$ cat src/rtl/adventure_room_fsm.sv
// Purpose : room-navigation FSM for the adventure game; feeds sw to sword_fsm and resolves the Dragon's Den from v.
// Latency : a single-button rising edge moves the player on the same posedge it is sampled; room/sw/win/die are Moore outputs of the state register.
// Backpress: none; buttons are level inputs, edge-detected here; simultaneous rises are dropped. Optional move budget under `MOVE_LIMIT_EN`.
module adventure_room_fsm #(
   parameter int CNT_W      = 6,
   parameter int MOVE_LIMIT = 20
) (
   input  logic             clock,
   input  logic             R,
   input  logic             N,
   input  logic             S,
   input  logic             E,
   input  logic             W,
   input  logic             v,
   output logic             sw,
   output logic [2:0]       room,
   output logic             win,
   output logic             die,
   output logic [CNT_W-1:0] move_count
);

   // Room codes double as the externally visible room number.
   typedef enum logic [2:0] {
      CAVE   = 3'd0,
      TUNNEL = 3'd1,
      RIVER  = 3'd2,
      STASH  = 3'd3,
      DEN    = 3'd4,
      VAULT  = 3'd5,
      GRAVE  = 3'd6
   } state_t;

   // Bit positions of the buttons inside the packed {N,S,E,W} vector.
   localparam int N_B = 3;
   localparam int S_B = 2;
   localparam int E_B = 1;
   localparam int W_B = 0;

   localparam logic [CNT_W-1:0] CNT_MAX = {CNT_W{1'b1}};
   localparam logic [CNT_W-1:0] LIMIT_C = CNT_W'(MOVE_LIMIT);

`ifdef MOVE_LIMIT_EN
   localparam bit LIMIT_EN = 1'b1;
`else
   localparam bit LIMIT_EN = 1'b0;
`endif

   state_t           state_q, state_d;
   logic [3:0]       btn_q, btn_d;
   logic [CNT_W-1:0] cnt_q, cnt_d;

   logic [3:0]       btn_now;
   logic [3:0]       rise;
   logic             one_rise;
   logic             move_ok;
   logic             limit_hit;
   logic             limit_state;

   // Edge detection: a move needs exactly one freshly pressed button this cycle.
   always_comb begin
      btn_now  = {N, S, E, W};
      btn_d    = btn_now;
      rise     = btn_now & ~btn_q;
      one_rise = (rise != 4'd0) && ((rise & (rise - 4'd1)) == 4'd0);
   end

   // Next-state and move-accept decode; the budget check overrides any move in the live rooms.
   always_comb begin
      state_d     = state_q;
      move_ok     = 1'b0;
      limit_state = 1'b0;
      case (state_q)
         CAVE: begin
            limit_state = 1'b1;
            if (one_rise && rise[E_B]) begin
               state_d = TUNNEL;
               move_ok = 1'b1;
            end
         end
         TUNNEL: begin
            limit_state = 1'b1;
            if (one_rise && rise[W_B]) begin
               state_d = CAVE;
               move_ok = 1'b1;
            end else if (one_rise && rise[S_B]) begin
               state_d = RIVER;
               move_ok = 1'b1;
            end
         end
         RIVER: begin
            limit_state = 1'b1;
            if (one_rise && rise[N_B]) begin
               state_d = TUNNEL;
               move_ok = 1'b1;
            end else if (one_rise && rise[W_B]) begin
               state_d = STASH;
               move_ok = 1'b1;
            end else if (one_rise && rise[E_B]) begin
               state_d = DEN;
               move_ok = 1'b1;
            end
         end
         STASH: begin
            limit_state = 1'b1;
            if (one_rise && rise[E_B]) begin
               state_d = RIVER;
               move_ok = 1'b1;
            end
         end
         // The sword was latched by sword_fsm while in STASH, so v is stable here.
         DEN:     state_d = v ? VAULT : GRAVE;
         VAULT:   state_d = VAULT;
         GRAVE:   state_d = GRAVE;
         default: state_d = CAVE;
      endcase

      limit_hit = LIMIT_EN && limit_state && (cnt_q == LIMIT_C);
      if (limit_hit) begin
         state_d = GRAVE;
         move_ok = 1'b0;
      end
   end

   // Saturating move counter; the automatic DEN exit never sets move_ok.
   always_comb begin
      cnt_d = cnt_q;
      if (move_ok && (cnt_q != CNT_MAX)) begin
         cnt_d = cnt_q + 1'b1;
      end
   end

   // State, button history and counter registers with synchronous reset.
   always_ff @(posedge clock) begin
      if (R) begin
         state_q <= CAVE;
         btn_q   <= 4'd0;
         cnt_q   <= '0;
      end else begin
         state_q <= state_d;
         btn_q   <= btn_d;
         cnt_q   <= cnt_d;
      end
   end

   // Moore outputs decoded from the state register only.
   always_comb begin
      sw         = (state_q == STASH);
      win        = (state_q == VAULT);
      die        = (state_q == GRAVE);
      room       = state_q;
      move_count = cnt_q;
   end

endmodule
$ cat config.mk
export PLATFORM = ihp-sg13g2
export DESIGN_NAME = adventure_room_fsm
export DESIGN_NICKNAME = d
export VERILOG_FILES = /design/src/rtl/adventure_room_fsm.sv
export SDC_FILE = /design/constraint.sdc
export NUM_CORES = 1
export LEC_CHECK = 0
export BUFFER_PORTS_ARGS = -buffer_cell sg13g2_buf_4
export CAP_MARGIN = 5
export CORE_AREA = 18 18 81 84
export CTS_BUF_LIST = sg13g2_buf_8 sg13g2_buf_16
export DETAILED_ROUTE_END_ITERATION = 10
export DIE_AREA = 0 0 99 102
export GPL_TIMING_DRIVEN = 0
export HOLD_SLACK_MARGIN = 0.06
export PLACE_DENSITY = 0.6
export SLEW_MARGIN = 30
export SYNTH_ARGS = -nofsm -noshare
export SYNTH_HDL_FRONTEND = slang
export SYNTH_SLANG_ARGS = --single-unit
$ cat constraint.sdc
create_clock -name clock -period 1.9 [get_ports clock]
set_input_delay 0.19 -clock clock [delete_from_list [all_inputs] [get_ports clock]]
set_output_delay 0.19 -clock clock [all_outputs]
set_load 0.1 [all_outputs]
==> summary.txt, run 1 <==
Floorplanning
  – Row cnt: 17
  – Initial Util: 0.381
  – Die width: 99 µm
  – Die Y: 102 µm
  – N_taps: 0
  – Core area: 4010 µm²
  – IO Pins: 19
  – DIE AREA: 10,100 µm²

Worst setup path
  – Cell depth of the worst flop-to-flop path: 7
  – Worst endpoint data arrival time: 1530 ps
  – Crit path max fanout: 8
  – Critical Path RT: 1910 ps
  – Critical path type: register to register
  – R2R setup slack: between 300 and 400 ps
  – Crit end category: register
  – RR Startpoint: room[1]
  – CP Launch Type: register
  – CP Cell Sequence: buf_8 > buf_1 > inv_1 > nor4_1 > a22oi_1 > a221oi_1 > mux2_1
  – Slowest cell on the critical path: a221oi_1
  – FF-to-FF End: move_count[1]
  – Max stage delay on crit path: roughly 220 ps

STA
  – Clock Skew: roughly 1.6 ps
  – Unrepaired setup endpoints after global routing: no
  – Hold Vio Cnt, Final: 0
  – Fin crit period: ~1500 ps
  – Final period util: 0.797
  – FMAX: between 0.6 and 0.7 GHz
  – Relative slew slack: 0.892
  – Setup violators final: 0
  – Max-slew violations: 0
  – Actual slew at the worst max-slew pin: roughly 270 ps
  – Fin Setup TNS: 0 ps
  – Max-fanout violation count: 0

GRT
  – Initial antenna violation count: 0
  – Number of global-route vias before repair: 804
  – Total GRT Usage: 0.0430
  – Largest net degree at the start of global routing: 9
  – First-pass GRT wire length: roughly 4.8 mm
  – Grt ovf: 0

Detailed routing
  – DRT iter0 DRCs: 103
  – Routed via count: ~800
  – # DRC: 0
  – WL per Instance: between 20 and 25 µm
  – Detailed Routing Iterations Pass 1: 4
  – Vias per cell: ~5.8
  – Final wirelength: roughly 2.9 mm
  – Final ANT Viol Nets: 0

Finish
  – Nets: around 150
  – Synthesis-to-finish area growth: 30.2%
  – Area taken by multi-input logic gates: approximately 790 µm²
  – Fillers: ~250
  – Share of cells above drive strength 1: 0.210
  – Commonest non-fill, non-tap cells in the layout: 19 x buf_4, 13 x dfrbpq_1, 13 x tiehi
  – Inserted Diodes: 0
  – Storage cell area: around 640 µm²
  – Commonest non-fill, non-tap cell in the layout: buf_4
  – Post-layout util: 0.495

Clocking
  – Hold Buf Count CTS: 0
  – CTS tree: done
  – H-tree depth: 1
  – Clock slew at reported path FFs: about 30 ps
  – Num CTS Buffers: 3
  – Root Driver: buf_8
  – # resized after CTS: 0
  – Post-CTS setup buffers: 0
  – Worst-case clock buffer depth: 2
  – CTS sink cnt: 13
  – Clk Latency, worst-skew pair: approximately 130 ps

Synth
  – YS warnings: 1
  – Sequential share of the synthesized area: 0.417
  – Syn Std Cell Area: 1530 µm²
  – Yosys cell types: 29
  – Yosys reg bits: 13
  – Cells after Synth: 99
  – Syn_area_per_cell: about 15 µm²

Place
  – Post-DP HPWL: roughly 2.3 mm
  – PortBufs: 18
  – RD Place Congestion: between 0.4 and 0.5

Power
  – LEAKAGE: about 140 nW
  – Max VDD drop: roughly 3.2 mV
  – Design Power: between 600 and 700 µW
  – PD cells: 336 nW/µm²

Worst hold path
  – Hold EP: btn_q[0]
  – HP Class: input pin to register
  – Worst Hold Depth: 2
  – Worst min-delay path startpoint: W

Flow run
  – Max_cap viols: 0

Run status
  – Status: completed
[critical path: cells and delay by family (launching register included)]
family / cells / cell delay [ps]
buffers and inverters: 3 / 390
AOI/OAI and AO/OA: 2 / 430
DFF: 1 / 200
muxes: 1 / 190
and+or+nand+nor: 1 / 180
[sequential cells by signal, summed over array words and instances (netlist names)]
signal / cells
btn_q: 4
move_count: 6
room: 3
[where the power goes]
part	internal [mW]	switching [mW]
clock	0.118	0.0665
sequential	0.383	0.00506
combinational	0.0360	0.0595
total	0.537	0.131
[synthesized netlist by cell type]
cell type / n / area share
a22oi_1: 2 / 0.014
nand2_1: 6 / 0.029
nor2b_2: 3 / 0.025
dfrbpq_1: 13 / 0.42
inv_1: 8 / 0.029
tiehi: 1 / 0.0048
nand2b_1: 2 / 0.012
or4_2: 1 / 0.011
nor3_1: 3 / 0.018
and4_1: 1 / 0.0095
and3_1: 1 / 0.0083
a221oi_1: 6 / 0.057
buf_4: 1 / 0.0095
nor2_1: 5 / 0.024
or4_1: 1 / 0.0095
nor4_2: 1 / 0.014
nand3_1: 4 / 0.024
nand4_1: 3 / 0.021
or2_1: 2 / 0.012
mux2_1: 1 / 0.012
xnor2_1: 3 / 0.029
buf_1: 2 / 0.0095
nand2b_2: 1 / 0.0095
nor2b_1: 6 / 0.036
buf_8: 1 / 0.015
a21o_1: 5 / 0.042
o21ai_1: 4 / 0.024
a21oi_1: 8 / 0.048
nor4_1: 4 / 0.029
[how the worst max path moves through the flow]
stage | from | end | slack, ps | cells past startpoint
floorplan | room[2] | die | -50 | 4
global placement | N | move_count[1] | 510 | 6
detailed placement | room[1] | move_count[1] | 420 | 7
CTS | room[1] | move_count[1] | 410 | 7
global route | room[1] | move_count[1] | 300 | 7
finish | room[1] | move_count[1] | 390 | 7
[kinds of logic after synthesis]
group	Yosys count	synth area share
AO/OA/AOI/OAI	25	0.184
XOR/XNOR	3	0.0285
buffers and inverters	12	0.0630
flip-flops	13	0.417
multiplexers	1	0.0119
other	1	0.00476
AND/OR/NAND/NOR	44	0.290
[layout make-up]
cell class / count / share of cell area
plain buffers: 4 / 0.0265
repair buffers: 23 / 0.150
tie cells: 13 / 0.0475
flip-flops and latches: 13 / 0.321
clock inverters: 1 / 0.00274
inverters: 8 / 0.0219
clock buffers: 3 / 0.0356
multi-input cells: 73 / 0.395
[layer usage]
layer | part of all wire | global-route usage | vias up | routed length, µm
Metal1 | - | - | 436 | -
Metal2 | 0.54 | 0.110 | 351 | 1540
Metal3 | 0.44 | 0.0650 | 14 | 1280
Metal4 | 0.021 | 0.00141 | 0 | 60
Metal5 | 0 | 0 | - | 0
[metrics by stage]
stage / worst slack, ps / hold WS, ps / cells / instance area (µm²)
finish: 385 / 213 / 138 / 1990
global route: 298 / 206 / 138 / 1990
CTS: 407 / 207 / 138 / 1990
detailed placement: 424 / 318 / 134 / 1910
global placement: 506 / 324 / 129 / 1870
floorplan: -52.9 / 280 / 111 / 1610
(Power assumes the default switching activity.)
==> run 2: changes to the inputs <==
clock period = 1.4 ns   (was 1.9 ns; I/O delays follow)
==> run 2 against run 1 <==
Net effect:
- combinational power grew 42%
- fmax rose by 15%
- register-to-register slack worse by 300 ps
- worst hold slack got worse by 44 ps
- highest routed layer unchanged
- critical path type unchanged
==> summary.txt, run 2 (synthesized netlist as in run 1, its figures left out) <==
STA
  – Final period util: 0.938 (+0.141)
  – Actual slew at the worst max-slew pin: 237 ps (-34.1 ps)
  – Final WS setup: 86.6 ps (-299 ps)
  – Clock Skew: 0.449 ps (-1.15 ps)
  – Max-slew violations: 0 (unchanged)
  – FMAX: 0.761 GHz (+15%)
  – Max-fanout violation count: 0 (unchanged)
  – Unrepaired setup endpoints after global routing: yes
  – Setup violators final: 0 (unchanged)
  – Relative slew slack: 0.905 (+0.0136)
  – Fin crit period: 1310 ps (-201 ps)
  – Hold Vio Cnt, Final: 0 (unchanged)

Worst setup path
  – R2R setup slack: 90 ps (-300 ps)
  – Crit end category: register
  – Slowest cell on the critical path: dfrbpq_2
  – Worst endpoint data arrival time: 1290 ps (-240 ps)
  – CP top delay family: compound AO/OA/AOI/OAI gates
  – Critical path type: register to register
  – WP buf/inv: 4 (+1)
  – CP Launch Type: register
  – CP Cell Sequence: buf_8 > buf_2 > inv_2 > nor4_1 > a22oi_1 > buf_4 > a21o_1 > a221oi_1
  – Max stage delay on crit path: 190 ps (-30 ps)
  – Crit. Startpoint: room[1]
  – Cell depth of the worst flop-to-flop path: 8 (+1)
  – Crit path max fanout: 8 (unchanged)
  – Critical Path RT: 1380 ps (-530 ps)
  – FF-to-FF End: move_count[4]
  – RR Startpoint: room[1]

Floorplanning
  – DIE AREA: 10,100 µm² (unchanged)
  – Core area: 4010 µm² (unchanged)
  – N_taps: 0 (unchanged)
  – IO Pins: 19 (unchanged)
  – Row cnt: 17 (unchanged)
  – Initial Util: 0.381 (unchanged)
  – Die Y: 102 µm (unchanged)
  – Die width: 99 µm (unchanged)

Worst hold path
  – Hold EP: btn_q[3]
  – Worst Hold Depth: 2 (unchanged)
  – HP Class: input pin to register
  – Worst min-delay path startpoint: N

Finish
  – Commonest non-fill, non-tap cells in the layout: 21 x buf_4, 13 x tiehi, 10 x dfrbpq_1
  – Max reg flops: 6 (unchanged)
  – Inserted Diodes: 0 (unchanged)
  – Nets: 149 (+2.1%)
  – Share of cells above drive strength 1: 0.291 (+0.0806)
  – Commonest non-fill, non-tap cell in the layout: buf_4
  – Final Instance Area: 2050 µm² (+3.3%)
  – Post-layout util: 0.512 (+0.0163)
  – Synthesis-to-finish area growth: 34.5%
  – Finished Layout Cells: 141 (+2.2%)
  – Fillers: 238 (-5.2%)

Clocking
  – H-tree depth: 1 (unchanged)
  – Clk Latency, worst-skew pair: 130 ps (about the same)
  – Root Driver: buf_8
  – CTS sink cnt: 13 (unchanged)
  – Worst-case clock buffer depth: 2 (unchanged)
  – CTS tree: done
  – Clock slew at reported path FFs: 30 ps (about the same)
  – Num CTS Buffers: 3 (unchanged)
  – Hold Buf Count CTS: 0 (unchanged)

Place
  – Worst slack, placed: -64.2 ps (-488 ps)
  – Placement Cell Area: 1930 µm² (+1.0%)
  – PortBufs: 18 (unchanged)
  – Post-DP HPWL: 2.38 mm (+2.8%)
  – DP Cell Count: 134 (unchanged)
  – RD Place Congestion: 0.473 (+3.3%)

Detailed routing
  – DRT iter0 DRCs: 46 (-55%)
  – Vias per cell: 5.79 (-0.29%)
  – WL per Instance: 20.9 µm (+0.32%)
  – Final wirelength: 2.95 mm (+2.5%)
  – Wire length on Metal2: 1.56 mm (+0.78%)
  – Final ANT Viol Nets: 0 (unchanged)
  – Top Metal Used: Metal4
  – Metal3 routed WL: 1.35 mm (+6.2%)
  – Metal4 wire len: 42 µm (-30%)
  – # DRC: 0 (unchanged)
  – Detailed Routing Iterations Pass 1: 4 (unchanged)
  – Routed via count: 816 (+1.9%)

Run status
  – Status: completed

Power
  – LEAKAGE: 136 nW (+0.47%)
  – Max VDD drop: 5.00 mV (+55%)
  – PD cells: 447 nW/µm² (+33%)

GRT
  – Total GRT Usage: 0.0443 (+0.00136)
  – Initial antenna violation count: 0 (unchanged)
  – First-pass GRT wire length: 5.13 mm (+6.7%)
  – Number of global-route vias before repair: 832 (+3.5%)
  – Largest net degree at the start of global routing: 9 (unchanged)
  – Grt ovf: 0 (unchanged)

Flow run
  – Max_cap viols: 0 (unchanged)
[run 2: changes by cell type in the layout (fill, tap and decap cells not counted)]
cell | before | now
buf_2 | 0 | 3
dfrbpq_1 | 13 | 10
dfrbpq_2 | 0 | 3
buf_1 | 7 | 5
buf_4 | 19 | 21
inv_1 | 9 | 7
inv_2 | 0 | 2
nor3_1 | 3 | 1
nor3_2 | 0 | 2
[run 2: metrics by stage]
stage	setup TNS (ps)	hold WS [ps]	power (mW)
6_report	0	169	0.918
5_1_grt	-35.2	165	0.952
4_1_cts	0	165	0.925
3_5_place_dp	-87.2	304	0.662
3_3_place_gp	0	299	0.658
2_1_floorplan	0	230	0.624
[run 2: how the worst max path moves through the flow]
stage	end	cells after the start	slack, ps
floorplan	move_count[1]	5	60
global placement	move_count[1]	6	50
detailed placement	move_count[1]	7	-60
CTS	move_count[1]	6	30
global route	move_count[4]	8	-40
finish	move_count[4]	8	90
[run 2: cell type report]
cell class,instances,area [µm²],area share
buffer,4,52.6,0.0256
clock buffer,3,70.8,0.0345
clock inverter,1,5.44,0.00265
inverter,8,47.2,0.0230
multi-input combinational,73,800,0.390
sequential,13,642,0.313
tie,13,94.3,0.0460
timing repair buffer,26,339,0.165
[run 2: report_power, final]
part           total [mW]  internal [mW]  switching (mW)
logic               0.136         0.0530          0.0830
registers           0.527          0.520         0.00695
clock network       0.255          0.160          0.0942
[run 2: worst reg2reg max path, stage by stage, from the launching register on]
cell and delay [ps]:
dfrbpq_2 190, buf_8 70, buf_2 120, inv_2 80, nor4_1 160, a22oi_1 150, buf_4 130, a21o_1 110
a221oi_1 160
[run 2: what timing repair did]
action / 4_1_cts / 5_1_grt
pin swaps: 2 / 1
endpoints found under the setup margin: 3 / 8
endpoints found under the hold margin: 0 / 0
setup buffers: 2 / 1
resized for setup: 1 / 4
[run 2: routing by layer]
layer / up-vias / track usage
Metal1: 441 / -
Metal2: 363 / 0.107
Metal3: 12 / 0.0736
Metal4: 0 / 0
Metal5: - / 0
==> run 3: changes to the inputs <==
ABC_AREA = 1   (was unset)
GPL_TIMING_DRIVEN = unset   (was 0)
PLACE_DENSITY = 0.62   (was 0.6)
==> run 3 against run 2 <==
Net effect:
- critical path type unchanged
- non-clock buffer count shrank 12
- die area is the same
- routed wire length shrank 11%
- count of clock-buffer cells in the layout unchanged
- clock skew increased by 2.0 ps
- register-to-register slack improved by 200 ps
- global-route usage fell by 0.27 points
- critical path depth stayed put
- cell count is 13% higher
- critical endpoint is now move_count[1]
- sequential share of layout area grew 0.29 points
==> summary.txt, run 3 <==
Run status
  – Status: completed

Clocking
  – CTS tree: done
  – Root Driver: buf_8
  – Hold Buf Count CTS: 0 (unchanged)
  – Clock slew at reported path FFs: 30 ps (about the same)
  – Num CTS Buffers: 3 (unchanged)
  – Clk Latency, worst-skew pair: 130 ps (about the same)
  – # resized after CTS: 0 (-1)
  – H-tree depth: 1 (unchanged)
  – Worst-case clock buffer depth: 2 (unchanged)
  – Post-CTS setup buffers: 0 (-2)
  – CTS sink cnt: 13 (unchanged)

Finish
  – Synthesis-to-finish area growth: 27.6%
  – Inserted Diodes: 0 (unchanged)
  – Final Instance Area: 2020 µm² (-1.8%)
  – Commonest non-fill, non-tap cells in the layout: 22 x nand2_1, 20 x nor2_1, 18 x buf_4
  – Nets: 168 (+13%)
  – Commonest non-fill, non-tap cell in the layout: nand2_1
  – Fillers: 261 (+9.7%)
  – Share of cells above drive strength 1: 0.325 (+0.0342)
  – Max reg flops: 6 (unchanged)

Detailed routing
  – DRT iter0 DRCs: 95 (+110%)
  – Detailed Routing Iterations Pass 1: 4 (unchanged)
  – Final ANT Viol Nets: 0 (unchanged)
  – Final wirelength: 2.62 mm (-11%)
  – Routed via count: 792 (-2.9%)
  – # DRC: 0 (unchanged)
  – Vias per cell: 4.95 (-14%)
  – WL per Instance: 16.4 µm (-22%)

Synth
  – Syn Std Cell Area: 1580 µm² (+3.6%)
  – Ranking of synthesized cells by area: dfrbpq_1 40%, nand2_1 10%, nor2_1 9.6%
  – Synth cell count leaders: 22 x nand2_1, 21 x nor2_1, 15 x inv_1, 13 x dfrbpq_1, 12 x nand2_2
  – Sequential share of the synthesized area: 0.403 (-0.0144)
  – Syn_area_per_cell: 12.5 µm² (-19%)
  – Yosys reg bits: 13 (unchanged)
  – Main synth FF type: dfrbpq_1
  – Most common cell in the netlist: nand2_1
  – Area leader, netlist: dfrbpq_1
  – YS warnings: 1 (unchanged)
  – Yosys cell types: 20 (-31%)
  – Cells after Synth: 126 (+27%)
  – Synth top area share: 0.403 (-0.0144)

STA
  – Fin Setup TNS: 0 ps (unchanged)
  – Clock Skew: 2.46 ps (+2.01 ps)
  – Max-slew violations: 0 (unchanged)
  – Final WS setup: 289 ps (+203 ps)
  – Fin crit period: 1110 ps (-203 ps)
  – Max-fanout violation count: 0 (unchanged)
  – Setup violators final: 0 (unchanged)
  – Final period util: 0.793 (-0.145)
  – Actual slew at the worst max-slew pin: 203 ps (-34.0 ps)
  – Hold Vio Cnt, Final: 0 (unchanged)
  – FMAX: 0.900 GHz (+18%)
  – Unrepaired setup endpoints after global routing: no
  – Relative slew slack: 0.919 (+0.0135)

GRT
  – Initial antenna violation count: 0 (unchanged)
  – Total GRT Usage: 0.0416 (-0.00271)
  – Grt ovf: 0 (unchanged)
  – Number of global-route vias before repair: 837 (+0.60%)
  – Largest net degree at the start of global routing: 8 (-1)
  – First-pass GRT wire length: 4.62 mm (-10%)

Worst setup path
  – Worst setup endpoint: move_count[1]
  – CP Cell Sequence: inv_1 > nor3_1 > nand3_1 > nand2_2 > nand2_2 > nand2_2 > nand2_2 > nor2b_2
  – Critical Path RT: 1410 ps (+30 ps)
  – CP Launch Type: register
  – R2R setup slack: 290 ps (+200 ps)
  – Crit end category: register
  – Crit path max fanout: 7 (-1)
  – CP top delay family: simple AND/OR/NAND/NOR gates
  – Max stage delay on crit path: 220 ps (+30 ps)
  – Crit. Startpoint: room[0]
  – WP buf/inv: 1 (-3)
  – Worst endpoint data arrival time: 1120 ps (-170 ps)
  – Critical path type: register to register
  – RR Startpoint: room[0]
  – Cell mode on critical path: nand2_2
  – Crit path depth: 8 (unchanged)
  – Slowest cell on the critical path: dfrbpq_1
  – FF-to-FF End: move_count[1]
  – Cell depth of the worst flop-to-flop path: 8 (unchanged)

Place
  – PortBufs: 18 (unchanged)
  – Placement Cell Area: 1940 µm² (+0.47%)
  – Worst slack, placed: 299 ps (+363 ps)
  – RD Place Congestion: 0.454 (-4.0%)
  – Post-DP HPWL: 2.15 mm (-9.5%)

Flow run
  – Max_cap viols: 0 (unchanged)

Floorplanning
  – IO Pins: 19 (unchanged)
  – Core area: 4010 µm² (unchanged)
  – Die Y: 102 µm (unchanged)
  – Row cnt: 17 (unchanged)
  – N_taps: 0 (unchanged)
  – Initial Util: 0.394 (+0.0136)
  – DIE AREA: 10,100 µm² (unchanged)
  – Die width: 99 µm (unchanged)

Worst hold path
  – HP Class: input pin to register

Power
  – Design Power: 1.33 mW (+44%)
  – LEAKAGE: 132 nW (-2.8%)
  – Max VDD drop: 6.45 mV (+29%)
  – PD cells: 658 nW/µm² (+47%)
## run 3: changes by cell type after synthesis, moves of 5 or more
cell,previous run,this run
a221oi_1,6,0
nand2_1,6,22
a21o_1,5,0
inv_2,0,7
nand2_2,0,12
inv_1,8,15
nor2_1,5,21
nor2_2,0,6
nor2b_1,6,1
## run 3: cells by family (layout without fill, tap and decap cells)
group / count (synthesis) / in the layout / share of synthesized area
AOI/OAI and AO/OA: 8 / 8 / 0.0470
xor gates and xnor gates: 1 / 1 / 0.00919
buffers and inverters: 22 / 44 / 0.0838
DFF: 13 / 13 / 0.403
other: 1 / 13 / 0.00459
and+or+nand+nor: 81 / 81 / 0.452
## run 3: worst min-delay path by stage
stage | from | to | cells past startpoint
after floorplan | R | move_count[5] | 1
after global placement | N | btn_q[3] | 3
after detailed placement | N | btn_q[3] | 3
after CTS | N | btn_q[3] | 3
after global routing | N | btn_q[3] | 3
final | N | btn_q[3] | 3
## run 3: where the power goes
group	internal, mW	switching [mW]
Sequential	0.565	0.0379
Clock	0.160	0.0970
Combinational	0.145	0.321
## run 3: tightest hold or removal path, delay by kind of cell
family / cells / cell delay [ps]
buffers and inverters: 2 / 90
and+or+nand+nor: 1 / 30
## run 3: layout make-up
cell class              instances  area, µm²  share of cell area
flip-flops and latches         13        637               0.316
clock buffers                   3       70.8              0.0351
inverters                      22        132              0.0657
tie cells                      13       94.3              0.0468
multi-input cells              90        815               0.404
clock inverters                 1       5.44             0.00270
repair buffers                 18        261               0.130
## run 3: through the flow
| step | hold slack, ps | cells | utilization |
|---|---|---|---|
| after global placement | 293 | 156 | 0.484 |
| after CTS | 152 | 160 | 0.503 |
| after global routing | 153 | 160 | 0.503 |
| after detailed placement | 294 | 156 | 0.484 |
| final | 158 | 160 | 0.503 |
| after floorplan | 193 | 138 | - |
## run 3: per-layer routing
metal	GRT usage	vias up	wire length, µm
Metal4	0	0	36
Metal3	0.0676	14	1160
Metal5	0	-	0
Metal1	-	450	-
Metal2	0.102	328	1430
